This design was run with modified .lib files in place of the original ASAP7 PDK's. Gate delays, capacitances and power were changed (see the excerpt below), so these are not the results of the original ASAP7. The PDK's .lef, .gds and wire RC files are unchanged.

--- src/rtl/subunit_ingress_arbiter.sv ---
// subunit_ingress_arbiter: shares one subunit buffer between four link routers.
// Round-robin grant per TLP, grant locked until the TLP's last word, words
// forwarded through a single registered valid/ready stage.
// Optional feature macro: ARB_TIMEOUT_EN (stall timeout aborts a stuck TLP).

// Per-link request classification: SOP word (arbitration candidate) or stray word.
module subunit_ingress_lane (
  input  logic valid,
  input  logic sop,
  output logic sop_req,
  output logic stray
);
  assign sop_req = valid & sop;
  assign stray   = valid & ~sop;
endmodule

module subunit_ingress_arbiter #(
  parameter int WORD_W    = 40,
  parameter int NUM_LINKS = 4,
  parameter int HDR_WORDS = 3,
  parameter int TIMEOUT   = 256
) (
  input  logic              clk,
  input  logic              rst_n,
  input  logic [WORD_W-1:0] in_word0,
  input  logic [WORD_W-1:0] in_word1,
  input  logic [WORD_W-1:0] in_word2,
  input  logic [WORD_W-1:0] in_word3,
  input  logic              in_valid0,
  input  logic              in_valid1,
  input  logic              in_valid2,
  input  logic              in_valid3,
  output logic              in_ready0,
  output logic              in_ready1,
  output logic              in_ready2,
  output logic              in_ready3,
  output logic [WORD_W-1:0] out_word,
  output logic              out_valid,
  input  logic              out_ready,
  output logic [1:0]        grant,
  output logic              busy,
  output logic              err
);
  localparam int SOP_B = WORD_W - 1;

  typedef enum logic {IDLE, XFER} state_t;

  logic [NUM_LINKS-1:0][WORD_W-1:0] words;
  logic [NUM_LINKS-1:0]             valids, sop_req, stray, rdy;

  assign words  = {in_word3, in_word2, in_word1, in_word0};
  assign valids = {in_valid3, in_valid2, in_valid1, in_valid0};

  for (genvar k = 0; k < NUM_LINKS; k++) begin : g_lane
    subunit_ingress_lane u_lane (
      .valid   (valids[k]),
      .sop     (words[k][SOP_B]),
      .sop_req (sop_req[k]),
      .stray   (stray[k])
    );
  end

  state_t              state_q, state_d;
  logic [1:0]          grant_q, grant_d, ptr_q, ptr_d, pick, idx;
  logic [10:0]         rem_q, rem_d, rem_cur, plen, sop_rem;
  logic                sop_seen_q, sop_seen_d;
  logic [WORD_W-1:0]   out_word_q, fwd_word, g_word;
  logic                out_valid_q, err_q, err_d;
  logic                g_valid, fwd_free, mid_sop, accept, found;
`ifdef ARB_TIMEOUT_EN
  logic [8:0]          stall_q, stall_d;
`endif

  assign g_word   = words[grant_q];
  assign g_valid  = valids[grant_q];
  assign fwd_free = !out_valid_q || out_ready;
  // a new SOP from the granted link after its own SOP was taken kills the TLP
  assign mid_sop  = (state_q == XFER) && sop_seen_q && g_valid && g_word[SOP_B];

  // length carried by the SOP word: header only, or header + payload (0 => 1024)
  assign plen    = (g_word[9:0] == 10'd0) ? 11'd1024 : {1'b0, g_word[9:0]};
  assign sop_rem = g_word[30] ? 11'(HDR_WORDS) + plen : 11'(HDR_WORDS);

  // next-state, grant selection, handshakes and error detection
  always_comb begin
    state_d    = state_q;
    grant_d    = grant_q;
    ptr_d      = ptr_q;
    rem_d      = rem_q;
    sop_seen_d = sop_seen_q;
    err_d      = 1'b0;
    rdy        = '0;
    accept     = 1'b0;
    found      = 1'b0;
    pick       = ptr_q;
    idx        = ptr_q;
    rem_cur    = '0;
    fwd_word   = g_word;
    if (!sop_seen_q) fwd_word[35:34] = grant_q;
`ifdef ARB_TIMEOUT_EN
    stall_d    = stall_q;
`endif
    case (state_q)
      IDLE: begin
        // stray words are swallowed here and flagged
        rdy = stray;
        if (|stray) err_d = 1'b1;
        for (int i = 0; i < NUM_LINKS; i++) begin
          idx = ptr_q + 2'(i);
          if (!found && sop_req[idx]) begin
            found = 1'b1;
            pick  = idx;
          end
        end
        if (found) begin
          grant_d    = pick;
          state_d    = XFER;
          sop_seen_d = 1'b0;
`ifdef ARB_TIMEOUT_EN
          stall_d    = '0;
`endif
        end
      end
      XFER: begin
        if (mid_sop) begin
          err_d   = 1'b1;
          state_d = IDLE;
          ptr_d   = grant_q + 2'd1;
        end else begin
          rdy[grant_q] = fwd_free;
          accept       = g_valid && fwd_free;
          if (accept) begin
            rem_cur    = sop_seen_q ? rem_q : sop_rem;
            rem_d      = rem_cur - 11'd1;
            sop_seen_d = 1'b1;
            if (rem_cur == 11'd1) begin
              state_d = IDLE;
              ptr_d   = grant_q + 2'd1;
            end
          end
`ifdef ARB_TIMEOUT_EN
          // only an absent word counts as a stall; buffer backpressure does not
          if (accept) begin
            stall_d = '0;
          end else if (!g_valid) begin
            if (stall_q == 9'(TIMEOUT - 1)) begin
              err_d   = 1'b1;
              state_d = IDLE;
              ptr_d   = grant_q + 2'd1;
              stall_d = '0;
            end else begin
              stall_d = stall_q + 9'd1;
            end
          end
`endif
        end
      end
      default: state_d = IDLE;
    endcase
  end

  // state, pointer, length counter and the registered output stage
  always_ff @(posedge clk) begin
    if (!rst_n) begin
      state_q     <= IDLE;
      grant_q     <= '0;
      ptr_q       <= '0;
      rem_q       <= '0;
      sop_seen_q  <= 1'b0;
      out_word_q  <= '0;
      out_valid_q <= 1'b0;
      err_q       <= 1'b0;
`ifdef ARB_TIMEOUT_EN
      stall_q     <= '0;
`endif
    end else begin
      state_q    <= state_d;
      grant_q    <= grant_d;
      ptr_q      <= ptr_d;
      rem_q      <= rem_d;
      sop_seen_q <= sop_seen_d;
      err_q      <= err_d;
`ifdef ARB_TIMEOUT_EN
      stall_q    <= stall_d;
`endif
      if (accept) begin
        out_word_q  <= fwd_word;
        out_valid_q <= 1'b1;
      end else if (out_ready) begin
        out_valid_q <= 1'b0;
      end
    end
  end

  assign in_ready0 = rdy[0];
  assign in_ready1 = rdy[1];
  assign in_ready2 = rdy[2];
  assign in_ready3 = rdy[3];
  assign out_word  = out_word_q;
  assign out_valid = out_valid_q;
  assign grant     = grant_q;
  assign busy      = (state_q == XFER);
  assign err       = err_q;
endmodule

--- config.mk ---
export PLATFORM = asap7
export DESIGN_NAME = subunit_ingress_arbiter
export DESIGN_NICKNAME = d
export VERILOG_FILES = /design/src/rtl/subunit_ingress_arbiter.sv
export SDC_FILE = /design/constraint.sdc
export NUM_CORES = 1
export LEC_CHECK = 0
export BC_NLDM_LIB_FILES = /design/modified/asap7sc7p5t_AO_RVT_FF_nldm_211120.lib /design/modified/asap7sc7p5t_INVBUF_RVT_FF_nldm_220122.lib /design/modified/asap7sc7p5t_OA_RVT_FF_nldm_211120.lib /design/modified/asap7sc7p5t_SIMPLE_RVT_FF_nldm_211120.lib /design/modified/asap7sc7p5t_SEQ_RVT_FF_nldm_220123.lib
export BUFFER_PORTS_ARGS = -buffer_cell BUFx2_ASAP7_75t_R
export CELL_PAD_IN_SITES_DETAIL_PLACEMENT = 0
export CELL_PAD_IN_SITES_GLOBAL_PLACEMENT = 2
export CORE_AREA = 1.2 1.2 16.9 17.1
export CORNER = BC
export CTS_BUF_LIST = BUFx4_ASAP7_75t_R BUFx8_ASAP7_75t_R
export CTS_CLUSTER_SIZE = 10
export DETAILED_ROUTE_END_ITERATION = 7
export DIE_AREA = 0 0 18.1 18.3
export PLACE_DENSITY_LB_ADDON = 0.25
export SKIP_LAST_GASP = 1
export SYNTH_ARGS = -nofsm -noshare
export SYNTH_HDL_FRONTEND = slang
export SYNTH_SLANG_ARGS = --single-unit
--- constraint.sdc ---
# times in ps, capacitances in fF
create_clock -name clk -period 565 [get_ports clk]
set_input_delay 56.5 -clock clk [delete_from_list [all_inputs] [get_ports clk]]
set_output_delay 56.5 -clock clk [all_outputs]
set_load 1 [all_outputs]
--- asap7_excerpts/config.mk ---
# Some lines of asap7/config.mk
# A value set with ?= is a default, which the design's own settings replace.
export DONT_USE_CELLS          = *x1p*_ASAP7* *xp*_ASAP7*
export DONT_USE_CELLS          += SDF* ICG*
export MIN_ROUTING_LAYER       ?= M2
export MIN_CLK_ROUTING_LAYER   ?= M4
export MAX_ROUTING_LAYER       ?= M7
--- asap7_excerpts/tech.lef ---
# Some lines of asap7/lef/asap7_tech_1x_201209.lef
LAYER M2
  TYPE ROUTING ;
  DIRECTION HORIZONTAL ;
  WIDTH 0.018 ;
  PITCH 0.045 0.036 ;
END M2
LAYER M3
  TYPE ROUTING ;
  DIRECTION VERTICAL ;
  PITCH 0.036 ;
  WIDTH 0.018 ;
END M3
LAYER M4
  TYPE ROUTING ;
  DIRECTION HORIZONTAL ;
  PITCH 0.048 ;
  WIDTH 0.024 ;
END M4
LAYER M5
  TYPE ROUTING ;
  DIRECTION VERTICAL ;
  PITCH 0.048 ;
  WIDTH 0.024 ;
END M5
LAYER M6
  TYPE ROUTING ;
  DIRECTION HORIZONTAL ;
  PITCH 0.064 ;
  WIDTH 0.032 ;
END M6
LAYER M7
  TYPE ROUTING ;
  DIRECTION VERTICAL ;
  PITCH 0.064 ;
  WIDTH 0.032 ;
  TYPE ROUTING ;
  DIRECTION VERTICAL ;
END M7
# Some lines of asap7/lef/asap7sc7p5t_28_R_1x_220121a.lef
SITE asap7sc7p5t
  CLASS CORE ;
  SIZE 0.054 BY 0.270 ;
END asap7sc7p5t
--- asap7_excerpts/setRC.tcl ---
# Some lines of asap7/setRC.tcl
# kohm/um and fF/um, for estimates until the routed wires are extracted.
set_layer_rc -layer M2 -resistance 4.62311E-02 -capacitance 1.84542E-01
set_layer_rc -layer M3 -resistance 3.63251E-02 -capacitance 1.53955E-01
set_layer_rc -layer M4 -resistance 2.03083E-02 -capacitance 1.89434E-01
set_layer_rc -layer M5 -resistance 1.93005E-02 -capacitance 1.71593E-01
set_layer_rc -layer M6 -resistance 1.18619E-02 -capacitance 1.76146E-01
set_layer_rc -layer M7 -resistance 1.25311E-02 -capacitance 1.47030E-01
set_wire_rc -signal -resistance 3.23151E-02 -capacitance 1.73323E-01
set_wire_rc -clock -resistance 5.13971E-02 -capacitance 1.44549E-01
--- asap7_excerpts/modified/cells.lib ---
/* Modified .lib (not the original ASAP7 values) */
/* Excerpt of the modified library that the flow read. Cells: for some kinds of gate, the type with
   the most instances after synthesis (run 1). Some cells of the worst setup path after layout (run
   1) are included. Delay tables are given for some arcs of that path, cut to the rows and columns
   near its slews and loads. Where several tables fit an arc's edges, the slowest sets its delay;
   tables that set no delay on this path are left out. The other tables are samples, cut to their
   first index points. Units and nominal conditions, the same in each file, are given once. Other
   cells, attributes and tables are omitted. */
/* /design/modified/asap7sc7p5t_AO_RVT_FF_nldm_211120.lib (modified) */
library (asap7sc7p5t_AO_RVT_FF_nldm_211120) {
  delay_model : table_lookup;
  capacitive_load_unit (1,ff);
  leakage_power_unit : "1pW";
  time_unit : "1ps";
  voltage_unit : "1V";
  input_threshold_pct_fall : 50;
  input_threshold_pct_rise : 50;
  nom_voltage : 0.77;
  output_threshold_pct_fall : 50;
  output_threshold_pct_rise : 50;
  slew_lower_threshold_pct_fall : 10;
  slew_lower_threshold_pct_rise : 10;
  slew_upper_threshold_pct_fall : 90;
  slew_upper_threshold_pct_rise : 90;
  lu_table_template (delay_template_7x7_x1) {
    variable_1 : input_net_transition;
    variable_2 : total_output_net_capacitance;
  }
  cell (AO21x1_ASAP7_75t_R) {
    area : 0.08748;
    leakage_power () {
      value : 115.641;
    }
    pin (Y) {
      direction : output;
      function : "(A1 * A2) + (B)";
    }
    pin (A1) {
      direction : input;
      capacitance : 0.607608;
    }
    pin (A2) {
      direction : input;
      capacitance : 0.62149;
    }
    pin (B) {
      direction : input;
      capacitance : 0.621774;
    }
  }
  cell (AOI211x1_ASAP7_75t_R) {
    area : 0.17496;
    pin (Y) {
      direction : output;
      function : "(!A1 * !B * !C) + (!A2 * !B * !C)";
      timing () {
        related_pin : "B";
        timing_sense : negative_unate;
        timing_type : combinational;
        when : "(!A1 * A2 * !C)";
        cell_rise (delay_template_7x7_x1) {
          index_1 ("5, 10, 20");
          index_2 ("1.44, 2.88");
          values ( \
            "14.2032, 20.6393", \
            "15.5577, 22.0202", \
            "18.1569, 24.7606" \
          );
        }
      }
    }
    pin (A1) {
      direction : input;
      capacitance : 0.897455;
    }
    pin (A2) {
      direction : input;
      capacitance : 0.97706;
    }
    pin (B) {
      direction : input;
      capacitance : 0.955572;
    }
    pin (C) {
      direction : input;
      capacitance : 1.03849;
    }
  }
}
/* /design/modified/asap7sc7p5t_INVBUF_RVT_FF_nldm_220122.lib (modified) */
library (asap7sc7p5t_INVBUF_RVT_FF_nldm_211120) {
  lu_table_template (delay_template_7x7_x1) {
    variable_1 : input_net_transition;
    variable_2 : total_output_net_capacitance;
  }
  cell (BUFx2_ASAP7_75t_R) {
    area : 0.0729;
    leakage_power () {
      value : 77.411;
    }
    pin (Y) {
      direction : output;
      function : "A";
    }
    pin (A) {
      direction : input;
      capacitance : 0.571272;
    }
  }
  cell (BUFx6f_ASAP7_75t_R) {
    area : 0.1458;
    pin (Y) {
      direction : output;
      function : "A";
      timing () {
        related_pin : "A";
        timing_sense : positive_unate;
        timing_type : combinational;
        cell_fall (delay_template_7x7_x1) {
          index_1 ("20, 40");
          index_2 ("92.16, 184.32");
          values ( \
            "49.9551, 84.1439", \
            "54.4344, 88.5638" \
          );
        }
      }
    }
    pin (A) {
      direction : input;
      capacitance : 1.31983;
    }
  }
  cell (INVx1_ASAP7_75t_R) {
    area : 0.04374;
    leakage_power () {
      value : 48.272;
    }
    pin (Y) {
      direction : output;
      function : "!A";
      timing () {
        related_pin : "A";
        timing_sense : negative_unate;
        timing_type : combinational;
        cell_rise (delay_template_7x7_x1) {
          index_1 ("5, 10");
          index_2 ("0.72, 1.44");
          values ( \
            "6.74396, 9.30826", \
            "8.66312, 11.4919" \
          );
        }
      }
    }
    pin (A) {
      direction : input;
      capacitance : 0.765762;
    }
  }
}
/* /design/modified/asap7sc7p5t_OA_RVT_FF_nldm_211120.lib (modified) */
library (asap7sc7p5t_OA_RVT_FF_nldm_211120) {
  lu_table_template (delay_template_7x7_x1) {
    variable_1 : input_net_transition;
    variable_2 : total_output_net_capacitance;
  }
  power_lut_template (power_template_7x7_x1) {
    variable_1 : input_transition_time;
    variable_2 : total_output_net_capacitance;
  }
  cell (OA211x2_ASAP7_75t_R) {
    area : 0.11664;
    leakage_power () {
      value : 83.5012;
    }
    pin (Y) {
      direction : output;
      function : "(A1 * B * C) + (A2 * B * C)";
      timing () {
        related_pin : "A1";
        timing_sense : positive_unate;
        timing_type : combinational;
        cell_rise (delay_template_7x7_x1) {
          index_1 ("5, 10");
          index_2 ("1.44, 2.88, 5.76");
          values ( \
            "26.3282, 30.2512, 36.7303", \
            "28.259, 32.0518, 38.5621" \
          );
        }
      }
      internal_power () {
        related_pin : "C";
        when : "(!A1 * A2 * B)";
        rise_power (power_template_7x7_x1) {
          index_1 ("5, 10");
          index_2 ("1.44, 2.88");
          values ( \
            "0.123354, 0.126579", \
            "0.12221, 0.125326" \
          );
        }
      }
    }
    pin (A1) {
      direction : input;
      capacitance : 0.633164;
    }
    pin (A2) {
      direction : input;
      capacitance : 0.66739;
    }
    pin (B) {
      direction : input;
      capacitance : 0.51131;
    }
    pin (C) {
      direction : input;
      capacitance : 0.523295;
    }
  }
}
/* /design/modified/asap7sc7p5t_SIMPLE_RVT_FF_nldm_211120.lib (modified) */
library (asap7sc7p5t_SIMPLE_RVT_FF_nldm_250407) {
  lu_table_template (delay_template_7x7) {
    variable_1 : input_net_transition;
    variable_2 : total_output_net_capacitance;
  }
  power_lut_template (power_template_7x7) {
    variable_1 : input_transition_time;
    variable_2 : total_output_net_capacitance;
  }
  cell (AND2x2_ASAP7_75t_R) {
    area : 0.08748;
    cell_leakage_power : 76.7672;
    leakage_power () {
      value : 76.7672;
    }
    pin (Y) {
      direction : output;
      function : "(A * B)";
    }
    pin (A) {
      direction : input;
      capacitance : 0.650356;
    }
    pin (B) {
      direction : input;
      capacitance : 0.663563;
    }
  }
  cell (AND3x2_ASAP7_75t_R) {
    area : 0.10206;
    pin (Y) {
      direction : output;
      function : "(A * B * C)";
      timing () {
        related_pin : "C";
        timing_sense : positive_unate;
        timing_type : combinational;
        cell_rise (delay_template_7x7) {
          index_1 ("20, 40, 80, 160");
          index_2 ("5.76, 11.52, 23.04");
          values ( \
            "45.3123, 57.7721, 80.9098", \
            "48.5003, 61.0752, 84.2774", \
            "53.3333, 66.0478, 89.4623", \
            "60.6412, 73.5955, 96.9936" \
          );
        }
      }
    }
    pin (A) {
      direction : input;
      capacitance : 0.752245;
    }
    pin (B) {
      direction : input;
      capacitance : 0.704185;
    }
    pin (C) {
      direction : input;
      capacitance : 0.742346;
    }
  }
  cell (MAJx2_ASAP7_75t_R) {
    area : 0.13122;
    cell_leakage_power : 117.821;
    leakage_power () {
      value : 117.821;
    }
    pin (Y) {
      direction : output;
      function : "(A * B) + (A * C) + (B * C)";
      timing () {
        related_pin : "A";
        timing_sense : positive_unate;
        timing_type : combinational;
        cell_rise (delay_template_7x7) {
          index_1 ("5, 10, 20");
          index_2 ("1.44, 2.88, 5.76");
          values ( \
            "22.4394, 25.911, 31.8501", \
            "24.3896, 27.8559, 33.7805", \
            "28.2475, 31.7035, 37.6142" \
          );
        }
      }
    }
    pin (A) {
      direction : input;
      capacitance : 0.686493;
    }
    pin (B) {
      direction : input;
      capacitance : 1.30073;
    }
    pin (C) {
      direction : input;
      capacitance : 1.12014;
    }
  }
  cell (NAND2x1_ASAP7_75t_R) {
    area : 0.08748;
    cell_leakage_power : 83.9762;
    leakage_power () {
      value : 83.9762;
    }
    pin (Y) {
      direction : output;
      function : "(!A) + (!B)";
      timing () {
        related_pin : "A";
        timing_sense : negative_unate;
        timing_type : combinational;
        cell_rise (delay_template_7x7) {
          index_1 ("5, 10");
          index_2 ("0.72, 1.44");
          values ( \
            "6.2815, 7.90333", \
            "7.60912, 9.24064" \
          );
        }
      }
      internal_power () {
        related_pin : "B";
        rise_power (power_template_7x7) {
          index_1 ("5, 10, 20");
          index_2 ("0.72, 1.44, 2.88");
          values ( \
            "0.176115, 0.19255, 0.207588", \
            "0.160627, 0.174886, 0.191472", \
            "0.155152, 0.163682, 0.175127" \
          );
        }
      }
    }
    pin (A) {
      direction : input;
      capacitance : 1.45662;
    }
    pin (B) {
      direction : input;
      capacitance : 1.45874;
    }
  }
  cell (NOR2x1_ASAP7_75t_R) {
    area : 0.08748;
    cell_leakage_power : 37.157;
    leakage_power () {
      value : 37.157;
    }
    pin (Y) {
      direction : output;
      function : "(!A * !B)";
      timing () {
        related_pin : "A";
        timing_sense : negative_unate;
        timing_type : combinational;
        cell_rise (delay_template_7x7) {
          index_1 ("5, 10, 20");
          index_2 ("0.72, 1.44");
          values ( \
            "6.93307, 8.86336", \
            "8.1784, 10.1703", \
            "9.78279, 12.1577" \
          );
        }
      }
    }
    pin (A) {
      direction : input;
      capacitance : 1.05676;
    }
    pin (B) {
      direction : input;
      capacitance : 1.07106;
    }
  }
  cell (OR3x1_ASAP7_75t_R) {
    area : 0.08748;
    cell_leakage_power : 69.8944;
    leakage_power () {
      value : 69.8944;
    }
    pin (Y) {
      direction : output;
      function : "(A) + (B) + (C)";
    }
    pin (A) {
      direction : input;
      capacitance : 0.745212;
    }
    pin (B) {
      direction : input;
      capacitance : 0.699033;
    }
    pin (C) {
      direction : input;
      capacitance : 0.736746;
    }
  }
  cell (OR5x1_ASAP7_75t_R) {
    area : 0.11664;
    pin (Y) {
      direction : output;
      function : "(A) + (B) + (C) + (D) + (E)";
      timing () {
        related_pin : "D";
        timing_sense : positive_unate;
        timing_type : combinational;
        cell_rise (delay_template_7x7) {
          index_1 ("40, 80, 160");
          index_2 ("0.72, 1.44");
          values ( \
            "26.996, 29.6844", \
            "33.6047, 36.3645", \
            "41.7572, 44.7845" \
          );
        }
      }
    }
    pin (A) {
      direction : input;
      capacitance : 0.646768;
    }
    pin (B) {
      direction : input;
      capacitance : 0.595625;
    }
    pin (C) {
      direction : input;
      capacitance : 0.59334;
    }
    pin (D) {
      direction : input;
      capacitance : 0.593803;
    }
    pin (E) {
      direction : input;
      capacitance : 0.64028;
    }
  }
  cell (XNOR2x2_ASAP7_75t_R) {
    area : 0.16038;
    cell_leakage_power : 219.198;
    leakage_power () {
      value : 219.198;
    }
    pin (Y) {
      direction : output;
      function : "(A * B) + (!A * !B)";
      timing () {
        related_pin : "A";
        timing_sense : non_unate;
        timing_type : combinational;
        cell_rise (delay_template_7x7) {
          index_1 ("5, 10");
          index_2 ("1.44, 2.88");
          values ( \
            "19.4912, 21.6225", \
            "20.5773, 22.7137" \
          );
        }
      }
    }
    pin (A) {
      direction : input;
      capacitance : 1.30951;
    }
    pin (B) {
      direction : input;
      capacitance : 1.22735;
    }
  }
}
/* /design/modified/asap7sc7p5t_SEQ_RVT_FF_nldm_220123.lib (modified) */
library (asap7sc7p5t_SEQ_RVT_FF_nldm_220123) {
  lu_table_template (delay_template_7x7) {
    variable_1 : input_net_transition;
    variable_2 : total_output_net_capacitance;
  }
  power_lut_template (passive_power_template_7x1) {
    variable_1 : input_transition_time;
  }
  cell (DFFHQNx1_ASAP7_75t_R) {
    area : 0.2916;
    leakage_power () {
      value : 111.517;
    }
    pin (QN) {
      direction : output;
      function : "IQN";
    }
    pin (CLK) {
      direction : input;
      capacitance : 0.54811;
      internal_power () {
        when : "(!D * !QN)";
        fall_power (passive_power_template_7x1) {
          index_1 ("5, 10");
          values ( \
            "0.416065, 0.412706" \
          );
        }
      }
    }
    pin (D) {
      direction : input;
      capacitance : 0.652417;
    }
    ff (IQN,IQNN) {
      clocked_on : "CLK";
      next_state : "!D";
    }
  }
  cell (DFFHQNx3_ASAP7_75t_R) {
    area : 0.32076;
    pin (QN) {
      direction : output;
      function : "IQN";
      timing () {
        related_pin : "CLK";
        timing_sense : non_unate;
        timing_type : rising_edge;
        cell_fall (delay_template_7x7) {
          index_1 ("10, 20, 40");
          index_2 ("1.44, 2.88");
          values ( \
            "69.3263, 74.0826", \
            "73.3358, 78.0942", \
            "79.0945, 83.8509" \
          );
        }
      }
    }
    pin (CLK) {
      direction : input;
      capacitance : 0.548283;
    }
    pin (D) {
      direction : input;
      capacitance : 0.652723;
    }
    ff (IQN,IQNN) {
      clocked_on : "CLK";
      next_state : "!D";
    }
  }
}
(results with the modified .lib)
* The excerpt's cells in the synthesized netlist (run 1)
** Instances and area
- INVx1 :: number 127, total area 5.555 um^2
- OA211x2 :: number 121, total area 14.113 um^2
- NAND2x1 :: number 91, total area 7.961 um^2
- DFFHQNx1 :: number 59, total area 17.204 um^2
- BUFx2 :: number 46, total area 3.353 um^2
- AO21x1 :: number 23, total area 2.012 um^2
- AND2x2 :: number 22, total area 1.925 um^2
- NOR2x1 :: number 21, total area 1.837 um^2
- OR3x1 :: number 17, total area 1.487 um^2
- XNOR2x2 :: number 9, total area 1.443 um^2
- OR5x1 :: number 6, total area 0.700 um^2
- BUFx6f :: number 3, total area 0.437 um^2
- AOI211x1 :: number 2, total area 0.350 um^2
- MAJx2 :: number 1, total area 0.131 um^2
- AND3x2 :: number 1, total area 0.102 um^2
- types not in the excerpt (20) :: number 121, total area 14.201 um^2
- all cells :: number 670, total area 72.813 um^2

* Worst setup path after layout (run 1), arc by arc
Extracted parasitics: loads include the wires, and delays are computed at the effective capacitance, not at the whole load.
** Start of the path
- Path type :: register -> register
- Launch clock arrival :: 43.9 ps
** Arc by arc
- DFFHQNx3 :: timing arc CLK->QN, edges rise->fall, input wire delay 0.0 ps, input transition 15.6 ps, output load 2.85 fF, arc delay 76.2 ps
- BUFx6f :: timing arc A->Y, edges fall->fall, input wire delay 0.2 ps, input transition 31.4 ps, output load 112.16 fF, arc delay 38.1 ps
- AND2x2 :: timing arc A->Y, edges fall->fall, input wire delay 8.9 ps, input transition 110.3 ps, output load 2.02 fF, arc delay 55.7 ps
- AOI211x1 :: timing arc B->Y, edges fall->rise, input wire delay 0.1 ps, input transition 17.4 ps, output load 2.15 fF, arc delay 20.7 ps
- OR3x1 :: timing arc C->Y, edges rise->rise, input wire delay 0.1 ps, input transition 40.9 ps, output load 9.53 fF, arc delay 47.1 ps
- OR5x1 :: timing arc D->Y, edges rise->rise, input wire delay 0.9 ps, input transition 72.3 ps, output load 0.75 fF, arc delay 32.4 ps
- AND4x1 :: timing arc C->Y, edges rise->rise, input wire delay 0.0 ps, input transition 10.8 ps, output load 2.99 fF, arc delay 44.5 ps
- AND3x1 :: timing arc C->Y, edges rise->rise, input wire delay 0.3 ps, input transition 35.5 ps, output load 4.88 fF, arc delay 48.8 ps
- AND3x2 :: timing arc C->Y, edges rise->rise, input wire delay 0.2 ps, input transition 50.9 ps, output load 5.85 fF, arc delay 49.5 ps
- AND4x1 :: timing arc C->Y, edges rise->rise, input wire delay 1.0 ps, input transition 36.4 ps, output load 0.76 fF, arc delay 37.6 ps
- OR3x1 :: timing arc B->Y, edges rise->rise, input wire delay 0.1 ps, input transition 16.1 ps, output load 0.70 fF, arc delay 15.3 ps
** End of the path
- Arrival time :: 521.5 ps
- Data required time :: 599.1 ps
- Slack :: 77.5 ps

(results with the modified .lib)
==> results.md, run 1 <==
- Number of vias after detailed routing: 6674
- Combined global-route utilization of all metal layers: 7.678%
- Library cell occupying the most area in the post-synthesis netlist: DFFHQNx1_ASAP7_75t_R
- Overall overflow remaining after global route: 0
- Max stage delay cell, worst path: DFFHQNx3_ASAP7_75t_R
- Average detailed-routed wire length per instance: roughly 2.2 um
- Final Net Count: between 1000 and 1500
- Peak per-stage delay on the critical path: 76 ps
- Tightest slew margin relative to the limit: 33.80%
- Number of pins with negative max-slew slack in the final report: 0
- DR iter-0 viols: 129
- Total negative slack: 0 ps
- Most repeated cell in the gate-level netlist after synthesis: INVx1_ASAP7_75t_R
- Most frequently used flop master after synthesis: DFFHQNx1_ASAP7_75t_R
- Clock buffer count from CTS: 9
- Number of post-CTS setup repair buffers: 0
- Share of synthesized area occupied by flip-flops and latches: 23.63%
- Io pins: ~220
- Result of the run: finished, final reports clean
- Crit path kind: reg -> reg
- Clock root buffer: BUFx4_ASAP7_75t_R
- Post-placement cell count: 960
- Non-filler cells, final: 976
- Post-route ant nets: 0
- Area growth, synth to finish: 24.45%
- Highest signal layer in the routed design: M5
- Diode insertion count for antenna repair: 0
- Slew at the pin with the worst max-slew slack: approximately 210 ps
- Total internal power: about 0.26 mW
- Synth top area share: between 20% and 30%
- Most frequent cells after synthesis: INVx1_ASAP7_75t_R, OA211x2_ASAP7_75t_R, NAND2x1_ASAP7_75t_R
- Post-Route Skew: 2.697 ps
- Critical path launch point type: flip-flop
- Worst Setup End Kind: flip-flop
- TritonCTS sink count: just under 60
- Deepest level of the CTS H-tree: 3
- Cells along the critical path: BUFx6f, AND2x2, AOI211x1, OR3x1, OR5x1, AND4x1, AND3x1, AND3x2, AND4x1, OR3x1
- Core area: 244.4 um2
- Number of search-and-repair iterations in the first detailed-routing pass: 4
- Ratio of final minimum period to clock period: 86.28%
- # port buffers: 215
- Overall die area: 331.2 um2
- Peak ir drop on the vdd network: 1.380 mV
- Wire length of the first global-routing pass: 3256 um
- M3 WL post-DR: 990 um
- Leak Pwr: 53.06 nW
- Proportion of power drawn by combinational gates: about 56%
- PnR Total Power: 0.5230 mW
- Synth Warn #: 1
- Top cells by area in the synthesized netlist: DFFHQNx1_ASAP7_75t_R, OA211x2_ASAP7_75t_R, NAND2x1_ASAP7_75t_R
- Flop2flop setup slack: 78 ps
- Critical path fanouts, max: 103
- Routed wire length: 2130 um
- Worst EP arrival: roughly 520 ps
- Max clock buf depth: 2
- Post-Synthesis Mean Instance Area: ~0.11 um2
- Setup repair after global routing missed its margin: false
- Ratio of routed vias to standard cells: roughly 6.8
- Final GP Congestion: 0.5544
- WP data required: 599 ps
- Post-Syn Instances: 670
- Worst Hold Class: in -> reg
- Max-cap violations: 0
- # rows: 58
- Number of failing setup endpoints in the final timing report: 0
- Mapped Area: about 73 um2
- Number of register bits inferred by synthesis: 59
- Initial Util: between 20% and 30%
- CTS Hold Buffers Added: 0
- Proportion of power drawn by flip-flops and latches: 23.1%
- Highest achievable clock rate: 2.051 GHz
- Half-perimeter wire length after placement: around 1700 um
- Cell family contributing the most delay on the critical path: simple AND/OR/NAND/NOR gates
- Die boundary width: between 15 and 20 um
- Count of unique library cells instantiated by Yosys: 35
- TritonCTS clock tree: done
- Fraction of layout cells with a size suffix above 1: around 50%
- DRC Markers: 0
- Share of power burned in the clock network: 20.9%
- Total buffers and inverters traversed by the critical path: 1
- Vias in the first global route: ~6700
- Clk Latency, worst-skew pair: roughly 44 ps
- Final critical delay including setup and external delays: slightly below 500 ps
- Pin count of the biggest net entering global routing: 104
- Clock-pin slew on the worst setup and hold paths: 16 ps
- Net Sw Frac: 49.50%
- Share of flip-flops with an asynchronous set or reset after synthesis: 0%
- Hold Fails Final Rpt: 0
- Synth Net Count: 837
- Detail Route M4 WL: 177 um
- Vert. Die Dim: ~18 um
- WL M2: 745 um
- Post-CTS sizing: 0
- Net switching component of the power: 0.2589 mW
- Power Dens Cells: 5771 nW/um2
layer usage:
| layer | vias to the layer above | global-route usage [%] |
|---|---|---|
| M6 | 0 | 0 |
| M7 | - | 0 |
| M3 | 411 | 14.78 |
| M1 | 2668 | - |
| M5 | 0 | 4.880 |
| M2 | 3408 | 14.95 |
| M4 | 187 | 3.207 |
tightest hold or removal path: stages:
cell and delay (ps):
BUFx2_ASAP7_75t_R 10, NOR2x1_ASAP7_75t_R 7, OA21x2_ASAP7_75t_R 23
power by group through the flow:
stage | Combinational (mW) | Clock [mW] | Sequential (mW)
finish | 0.292 | 0.109 | 0.121
global route | 0.310 | 0.117 | 0.122
CTS | 0.294 | 0.112 | 0.121
detailed placement | 0.294 | 0 | 0.124
global placement | 0.292 | 0 | 0.124
floorplan | 0.229 | 0 | 0.121
cell families after synthesis:
kind of cell               synth area share (%)
AOI/OAI and AO/OA                         34.92
and+or+nand+nor                           25.67
buffers and inverters                     13.18
DFF                                       23.63
xor gates and xnor gates                  2.423
adders and majority gates                0.1802
per-stage QoR:
| step | hold slack (ps) | setup slack (ps) | util (%) | instance area (um2) |
|---|---|---|---|---|
| floorplan | 58.89 | 159.7 | - | 72.81 |
| global placement | 61.09 | 68.44 | 36.45 | 89.07 |
| detailed placement | 60.96 | 65.46 | 36.45 | 89.07 |
| CTS | 33.04 | 72.29 | 37.08 | 90.61 |
| global route | 31.85 | 59.73 | 37.08 | 90.61 |
| finish | 35.13 | 77.54 | 37.08 | 90.61 |
cell type report:
cell class	count	area [um2]
repair buffers	224	16.58
well taps	116	3.383
fillers	1347	153.8
clock buffers	11	1.196
flip-flops and latches	59	17.25
clock inverters	5	0.3499
multi-input cells	432	46.15
inverters	129	5.715
worst paths after layout:
| kind | start | to | depth (start not counted) |
|---|---|---|---|
| min reg2reg | rem_q[2]$_SDFFE_PN0P_ | rem_q[2]$_SDFFE_PN0P_ | 2 |
| max reg2reg | grant[0]$_SDFFE_PN0P_ | rem_q[10]$_SDFFE_PN0P_ | 10 |
| max | grant[0]$_SDFFE_PN0P_ | rem_q[10]$_SDFFE_PN0P_ | 10 |
| min | out_ready | out_valid$_SDFFE_PN0P_ | 3 |
registers in the layout, summed over array words and instances (netlist names):
signal and count:
busy 1, err 1, grant 2, out_valid 1, out_word 40, ptr_q 2
rem_q 11, sop_seen_q 1
cell usage in the layout (no fill, tap or decap), drive strengths merged, types with 7 or more instances in the layout:
cell	netlist	routed
OAI21	30	30
NOR2	21	21
AND2	22	22
AO32	7	7
OA211	121	121
AO21	23	23
OR2	16	16
BUF	50	235
DFFHQN	59	59
NAND2	91	91
AND3	15	15
OA21	7	7
XNOR2	9	9
INV	129	134
OR3	17	17
Note: power is estimated with default switching activity, not from simulation.
==> inputs of run 2 (changes only) <==
CORE_AREA = 1.2 1.2 16.4 16.6   (was 1.2 1.2 16.9 17.1)
DIE_AREA = 0 0 17.6 17.8   (was 0 0 18.1 18.3)
clock period = 610 ps   (was 565 ps; I/O delays follow)
(results with the modified .lib)
==> run 2 against run 1 <==
  * Global-route usage is 0.22 points higher
  * Clock skew is 0.33 ps lower
  * Cell count is 0.82% lower
  * Wire length is 3.0% lower
  * Count of clock-buffer cells in the layout is 1 higher
  * Total power is 8.1% lower
  * Via count is 2.0% lower
  * Worst hold slack better by 5.3 ps
==> results.md, run 2 (synthesized netlist as in run 1, its figures left out) <==
- Final-layout fill cell count: 1298 (-3.6%)
- Ratio of final minimum period to clock period: 80.83% (-5.4 points)
- Cell family contributing the most delay on the critical path: simple AND/OR/NAND/NOR gates
- Peak ir drop on the vdd network: 1.089 mV (-21%)
- Net Sw Frac: 48.71% (-0.79 points)
- Clk Latency, worst-skew pair: 43 ps (about the same)
- Routed wire length: 2067 um (-3.0%)
- FF+latch area: 17.25 um2 (unchanged)
- Proportion of power drawn by combinational gates: 56.0% (about the same)
- Post-route ant nets: 0 (unchanged)
- Critical hold path startpoint: out_ready
- Net switching component of the power: 0.2341 mW (-9.6%)
- Worst EP arrival: 533 ps (+12 ps)
- Hold Fails Final Rpt: 0 (unchanged)
- Critical path launch point type: flip-flop
- Cell area after layout: 90.40 um2 (-0.24%)
- Flop2flop setup slack: 117 ps (+39 ps)
- Post-Route Skew: 2.369 ps (-0.3273 ps)
- Total internal power: 0.2464 mW (-6.7%)
- Io pins: 216 (unchanged)
- Clock buffer count from CTS: 9 (unchanged)
- Area growth, synth to finish: 24.15%
- Total buffers and inverters traversed by the critical path: 1 (unchanged)
- Setup repair after global routing missed its margin: false
- Power Dens Cells: 5315 nW/um2 (-7.9%)
- Wire length of the first global-routing pass: 3163 um (-2.9%)
- Critical path fanouts, max: 18 (-83%)
- Slew at the pin with the worst max-slew slack: 151.8 ps (-60.08 ps)
- Highest achievable clock rate: 2.028 GHz (-1.1%)
- Clock root buffer: BUFx4_ASAP7_75t_R
- Crit path kind: reg -> reg
- Post-placement cell count: 952 (-0.83%)
- Number of vias after detailed routing: 6542 (-2.0%)
- Tightest slew margin relative to the limit: 52.57% (+19 points)
- Initial Util: 31.85% (+2.1 points)
- Fraction of layout cells with a size suffix above 1: 50.00% (-0.23 points)
- Pin count of the biggest net entering global routing: 118 (+13%)
- Final critical delay including setup and external delays: 493.1 ps (+5.626 ps)
- Worst setup path startpoint: grant[0]$_SDFFE_PN0P_
- Max stage delay cell, worst path: DFFHQNx3_ASAP7_75t_R
- Commonest non-fill, non-tap cells in the layout: BUFx2_ASAP7_75t_R, INVx1_ASAP7_75t_R, OA211x2_ASAP7_75t_R
- Vias in the first global route: 6588 (-0.96%)
- Total negative slack: 0 ps (unchanged)
- Area of combinational cells with multiple inputs: 46.15 um2 (unchanged)
- Diode insertion count for antenna repair: 0 (unchanged)
- Cells along the critical path: INVx2, AOI211x1, OR3x1, OR5x1, OA211x2, OA211x2, AND5x1, OR3x1, OA211x2
- WP data required: 650 ps (+51 ps)
- DRC Markers: 0 (unchanged)
- Deepest level of the CTS H-tree: 3 (unchanged)
- Final GP Congestion: 0.5411 (-2.4%)
- Top cell by count, worst path: OA211x2_ASAP7_75t_R
- Vert. Die Dim: 17.80 um (-2.7%)
- Proportion of power drawn by flip-flops and latches: 23.6% (+0.5 points)
- Peak per-stage delay on the critical path: 100 ps (+24 ps)
- Number of search-and-repair iterations in the first detailed-routing pass: 4 (unchanged)
- Die boundary width: 17.60 um (-2.8%)
- Average detailed-routed wire length per instance: 2.135 um (-2.2%)
- Worst Setup End Kind: flip-flop
- Length in cells of the worst reg-to-reg path: 9 (-1)
- Non-filler cells, final: 968 (-0.82%)
- End point of the worst hold path: out_valid$_SDFFE_PN0P_
- Combined global-route utilization of all metal layers: 7.897% (+0.22 points)
- Overall die area: 313.3 um2 (-5.4%)
- Min-Delay Path Depth: 3 (unchanged)
- Overall overflow remaining after global route: 0 (unchanged)
- Number of failing setup endpoints in the final timing report: 0 (unchanged)
- # rows: 56 (-3.4%)
- Flip-flop count of the largest register after layout: 40 (unchanged)
- CTS Hold Buffers Added: 0 (unchanged)
- TritonCTS clock tree: done
- Share of power burned in the clock network: 20.4% (-0.5 points)
- Worst Hold Class: in -> reg
- Total cell area at the placement stage: 88.60 um2 (-0.52%)
- Half-perimeter wire length after placement: 1620 um (-4.0%)
- Post-CTS sizing: 0 (unchanged)
- DR iter-0 viols: 126 (-2.3%)
- TritonCTS sink count: 59 (unchanged)
- Critical R2R Capture: ptr_q[0]$_SDFFE_PN0P_
- Clock-pin slew on the worst setup and hold paths: 14 ps (about the same)
- Most common cell after layout, fill and taps aside: BUFx2_ASAP7_75t_R
- Leak Pwr: 53.13 nW (+0.13%)
- Core area: 228.6 um2 (-6.5%)
- Ratio of routed vias to standard cells: 6.758 (-1.2%)
- Max clock buf depth: 2 (unchanged)
- Final Net Count: 1019 (-0.29%)
- Result of the run: finished, final reports clean
- # port buffers: 215 (unchanged)
- Number of pins with negative max-slew slack in the final report: 0 (unchanged)
- Number of post-CTS setup repair buffers: 0 (unchanged)
- Startpoint of the most critical register-to-register path: grant[0]$_SDFFE_PN0P_
- Max-cap violations: 0 (unchanged)
run 2: changes by cell type in the layout (fill, tap and decap cells not counted):
cell and change:
BUFx16f_ASAP7_75t_R +1, BUFx3_ASAP7_75t_R -4, BUFx4_ASAP7_75t_R +1, INVx4_ASAP7_75t_R -2
run 2: power by group through the flow:
stage          combinational [mW]  clock, mW  sequential (mW)
2_1_floorplan               0.212          0            0.113
3_3_place_gp                0.268          0            0.116
3_5_place_dp                0.269          0            0.116
4_1_cts                     0.270      0.101            0.113
5_1_grt                     0.285      0.105            0.114
6_report                    0.269     0.0982            0.113
run 2: worst max path at each step:
stage / end / slack (ps) / depth (start not counted)
after CTS: ptr_q[0]$_SDFFE_PN0P_ / 118 / 9
after global routing: ptr_q[1]$_SDFFE_PN0P_ / 104 / 9
after detailed placement: ptr_q[0]$_SDFFE_PN0P_ / 109 / 9
after global placement: ptr_q[0]$_SDFFE_PN0P_ / 113 / 9
final: ptr_q[0]$_SDFFE_PN0P_ / 117 / 9
after floorplan: ptr_q[0]$_SDFFE_PN0P_ / 205 / 10
run 2: per-layer routing:
layer,vias to the layer above,track usage [%],wire (um)
M1,2661,-,-
M2,3328,15.48,734
M3,372,14.88,934
M4,181,3.189,160
M5,0,5.458,237
M6,0,0,0
M7,-,0,0
run 2: final cells by class:
type,instances,share of cell area [%]
clock inverters,3,0.1935
well taps,112,3.613
inverters,129,6.323
clock buffers,12,1.435
repair buffers,221,18.31
flip-flops and latches,59,19.08
multi-input cells,432,51.05
run 2: per-stage QoR:
step | utilization (%) | hold WS (ps) | setup WS (ps) | total power [mW]
after floorplan | - | 58.89 | 204.7 | 0.3243
after global placement | 38.76 | 60.81 | 113.4 | 0.3838
after detailed placement | 38.76 | 60.51 | 108.7 | 0.3852
after CTS | 39.40 | 38.34 | 118.2 | 0.4842
after global routing | 39.54 | 38.73 | 104.2 | 0.5039
final | 39.54 | 40.47 | 116.9 | 0.4805
run 2: worst min-delay path, cell delays in order:
cell and delay, ps:
BUFx2_ASAP7_75t_R 9, NOR2x1_ASAP7_75t_R 7, OA21x2_ASAP7_75t_R 23
==> inputs of run 3 (changes only) <==
ABC_AREA = 1   (was unset)
CORE_AREA = 1.2 1.2 16.9 17.1   (was 1.2 1.2 16.4 16.6)
DIE_AREA = 0 0 18.1 18.3   (was 0 0 17.6 17.8)
clock period = 480 ps   (was 610 ps; I/O delays follow)
(results with the modified .lib)
==> run 3 against run 2 <==
  * Sequential share of layout area is 0.45 points lower
  * Non-clock buffer count is 4 higher
  * Via count is 4.3% lower
  * Fmax up 12%
  * Cell area up 2.3%
  * First-iteration DRC count up 8.7%
  * Critical path depth grew 2
  * Largest power group unchanged
==> results.md, run 3 <==
- Result of the run: finished, final reports clean
- Fraction of layout cells with a size suffix above 1: 36.70% (-13 points)
- Routed wire length: 2165 um (+4.7%)
- Tightest slew margin relative to the limit: 40.18% (-12 points)
- Number of pins with negative max-slew slack in the final report: 0 (unchanged)
- Setup repair after global routing missed its margin: false
- Combined global-route utilization of all metal layers: 7.778% (-0.12 points)
- Most common cell after layout, fill and taps aside: BUFx2_ASAP7_75t_R
- Most frequently used flop master after synthesis: DFFHQNx1_ASAP7_75t_R
- Worst setup slack after placement: 70.66 ps (-38.05 ps)
- Most frequent cells after synthesis: NAND2x1_ASAP7_75t_R, AOI21x1_ASAP7_75t_R, INVx1_ASAP7_75t_R
- Vert. Die Dim: 18.30 um (+2.8%)
- Pin count of the biggest net entering global routing: 81 (-31%)
- Wire length of the first global-routing pass: 3232 um (+2.2%)
- Share of flip-flops with an asynchronous set or reset after synthesis: 0% (unchanged)
- # rows: 58 (+3.6%)
- Most repeated cell in the gate-level netlist after synthesis: NAND2x1_ASAP7_75t_R
- Clk Latency, worst-skew pair: 45 ps (+2 ps)
- Crit path kind: reg -> reg
- Core area: 244.4 um2 (+6.9%)
- Total buffers and inverters traversed by the critical path: 4 (+3)
- Tightest hold margin: 33.12 ps (-7.350 ps)
- Flop2flop setup slack: 41 ps (-76 ps)
- Final critical delay including setup and external delays: 439.2 ps (-53.85 ps)
- Share of synthesized area occupied by flip-flops and latches: 22.89% (-0.74 points)
- CTS Hold Buffers Added: 0 (unchanged)
- Ratio of final minimum period to clock period: 91.51% (+11 points)
- Clock root buffer: BUFx4_ASAP7_75t_R
- DR iter-0 viols: 137 (+8.7%)
- Max stage delay cell, worst path: DFFHQNx2_ASAP7_75t_R
- Ratio of routed vias to standard cells: 6.612 (-2.2%)
- Top cell by count, worst path: NAND2x2_ASAP7_75t_R
- Number of post-CTS setup repair buffers: 0 (unchanged)
- Max clock buf depth: 2 (unchanged)
- Synth top area share: 22.89% (-0.74 points)
- Top cells by area in the synthesized netlist: DFFHQNx1_ASAP7_75t_R, NAND2x1_ASAP7_75t_R, AOI21x1_ASAP7_75t_R
- Die boundary width: 18.10 um (+2.8%)
- Worst Hold Class: in -> reg
- M3 WL post-DR: 900 um (-3.6%)
- Mapped Area: 75.16 um2 (+3.2%)
- Total negative slack: 0 ps (unchanged)
- TritonCTS sink count: 59 (unchanged)
- Final Net Count: 994 (-2.5%)
- Diode insertion count for antenna repair: 0 (unchanged)
- Library cell occupying the most area in the post-synthesis netlist: DFFHQNx1_ASAP7_75t_R
- Cells along the critical path: BUFx6f, NAND2x2, INVx4, AO221x1, NAND2x2, INVx2, NOR2x2, NAND2x2, BUFx6f, AO21x1, AOI21x1
- Overall overflow remaining after global route: 0 (unchanged)
- Synth Net Count: 798 (-4.7%)
- Commonest non-fill, non-tap cells in the layout: BUFx2_ASAP7_75t_R, NAND2x1_ASAP7_75t_R, AOI21x1_ASAP7_75t_R
- Worst Setup End Kind: flip-flop
- Clock-pin slew on the worst setup and hold paths: 16 ps (+2 ps)
- Post-CTS sizing: 0 (unchanged)
- Post-route ant nets: 0 (unchanged)
- TritonCTS clock tree: done
- Clock buffer count from CTS: 9 (unchanged)
- Max-cap violations: 0 (unchanged)
- Fin worst setup slack: 40.76 ps (-76.15 ps)
- Flip-flop count of the largest register after layout: 40 (unchanged)
- Hold Fails Final Rpt: 0 (unchanged)
- Final GP Congestion: 0.5435 (+0.44%)
- Slew at the pin with the worst max-slew slack: 191.4 ps (+39.66 ps)
- Io pins: 216 (unchanged)
- Average detailed-routed wire length per instance: 2.286 um (+7.1%)
- Number of failing setup endpoints in the final timing report: 0 (unchanged)
- Synth Warn #: 1 (unchanged)
- Number of search-and-repair iterations in the first detailed-routing pass: 4 (unchanged)
- WP data required: 506 ps (-144 ps)
- Initial Util: 30.75% (-1.1 points)
- Overall die area: 331.2 um2 (+5.7%)
- # port buffers: 215 (unchanged)
- Number of vias after detailed routing: 6262 (-4.3%)
- Worst EP arrival: 465 ps (-68 ps)
- WL M2: 887 um (+21%)
- DRC Markers: 0 (unchanged)
- Number of register bits inferred by synthesis: 59 (unchanged)
- Leak Pwr: 55.07 nW (+3.7%)
- Deepest level of the CTS H-tree: 3 (unchanged)
- Peak per-stage delay on the critical path: 92 ps (-8 ps)
- Post-Route Skew: 2.947 ps (+0.5774 ps)
- Power Dens Cells: 9804 nW/um2 (+84%)
- Post-Synthesis Mean Instance Area: 0.1191 um2 (+9.6%)
- Highest achievable clock rate: 2.277 GHz (+12%)
- Cell family contributing the most delay on the critical path: buffers and inverters
- Critical path fanouts, max: 80 (+62)
- Vias in the first global route: 5927 (-10%)
- Area growth, synth to finish: 23.06%
- Half-perimeter wire length after placement: 1745 um (+7.7%)
- Post-Syn Instances: 631 (-5.8%)
- Count of unique library cells instantiated by Yosys: 34 (-2.9%)
- Detail Route M4 WL: 235 um (+47%)
- Critical path launch point type: flip-flop
- Peak ir drop on the vdd network: 2.432 mV (+120%)
## run 3: layer usage
metal  global-route usage, %  share of wire [%]  vias to the layer above
M4                     3.196                 11                      127
M1                         -                  -                     2502
M2                     18.21                 41                     3258
M7                         0                  0                        -
M6                         0                  0                        0
M3                     13.47                 42                      375
M5                     3.618                6.6                        0
## run 3: final cells by class
cell class	count	area, um2
multi-input cells	456	50.17
flip-flops and latches	59	17.23
fillers	1294	151.9
well taps	116	3.383
clock inverters	5	0.3791
inverters	76	3.645
repair buffers	225	16.66
clock buffers	10	1.021
## run 3: cell families (layout without fill, tap and decap cells)
kind of cell           after synthesis  count (layout)  synth area share, %
flip-flops                          59              59                22.89
XOR/XNOR                            11              11                2.347
AO/OA/AOI/OAI                      220             220                34.24
buffers and inverters              116             316                10.36
AND/OR/NAND/NOR                    225             225                30.16
## run 3: tightest hold or removal path: stages
cell and delay, ps:
BUFx2_ASAP7_75t_R 10, NAND2x1_ASAP7_75t_R 6, AOI21x1_ASAP7_75t_R 9, NOR2x2_ASAP7_75t_R 12
AOI21x1_ASAP7_75t_R 9
## run 3: worst paths after layout
path                              from                         to  cells past startpoint
max              grant[0]$_SDFFE_PN0P_   out_word[8]$_SDFFE_PN0P_                     11
min                       in_word2[30]  out_word[30]$_SDFFE_PN0P_                      5
max reg2reg      grant[0]$_SDFFE_PN0P_   out_word[8]$_SDFFE_PN0P_                     11
min reg2reg  out_word[19]$_SDFFE_PN0P_  out_word[19]$_SDFFE_PN0P_                      1
## run 3: report_power, final
part / internal, mW / switching [mW]
Combinational: 0.174 / 0.428
Sequential: 0.147 / 0.0357
Clock: 0.0451 / 0.0777
## run 3: metrics by stage
step | cells | utilization, % | area (um2) | power [mW]
3_3_place_gp | 932 | 37.27 | 91.10 | 0.7915
2_1_floorplan | 631 | - | 75.16 | 0.6976
5_1_grt | 947 | 37.85 | 92.50 | 0.9541
3_5_place_dp | 932 | 37.27 | 91.10 | 0.7941
6_report | 947 | 37.85 | 92.50 | 0.9068
4_1_cts | 947 | 37.85 | 92.50 | 0.9175
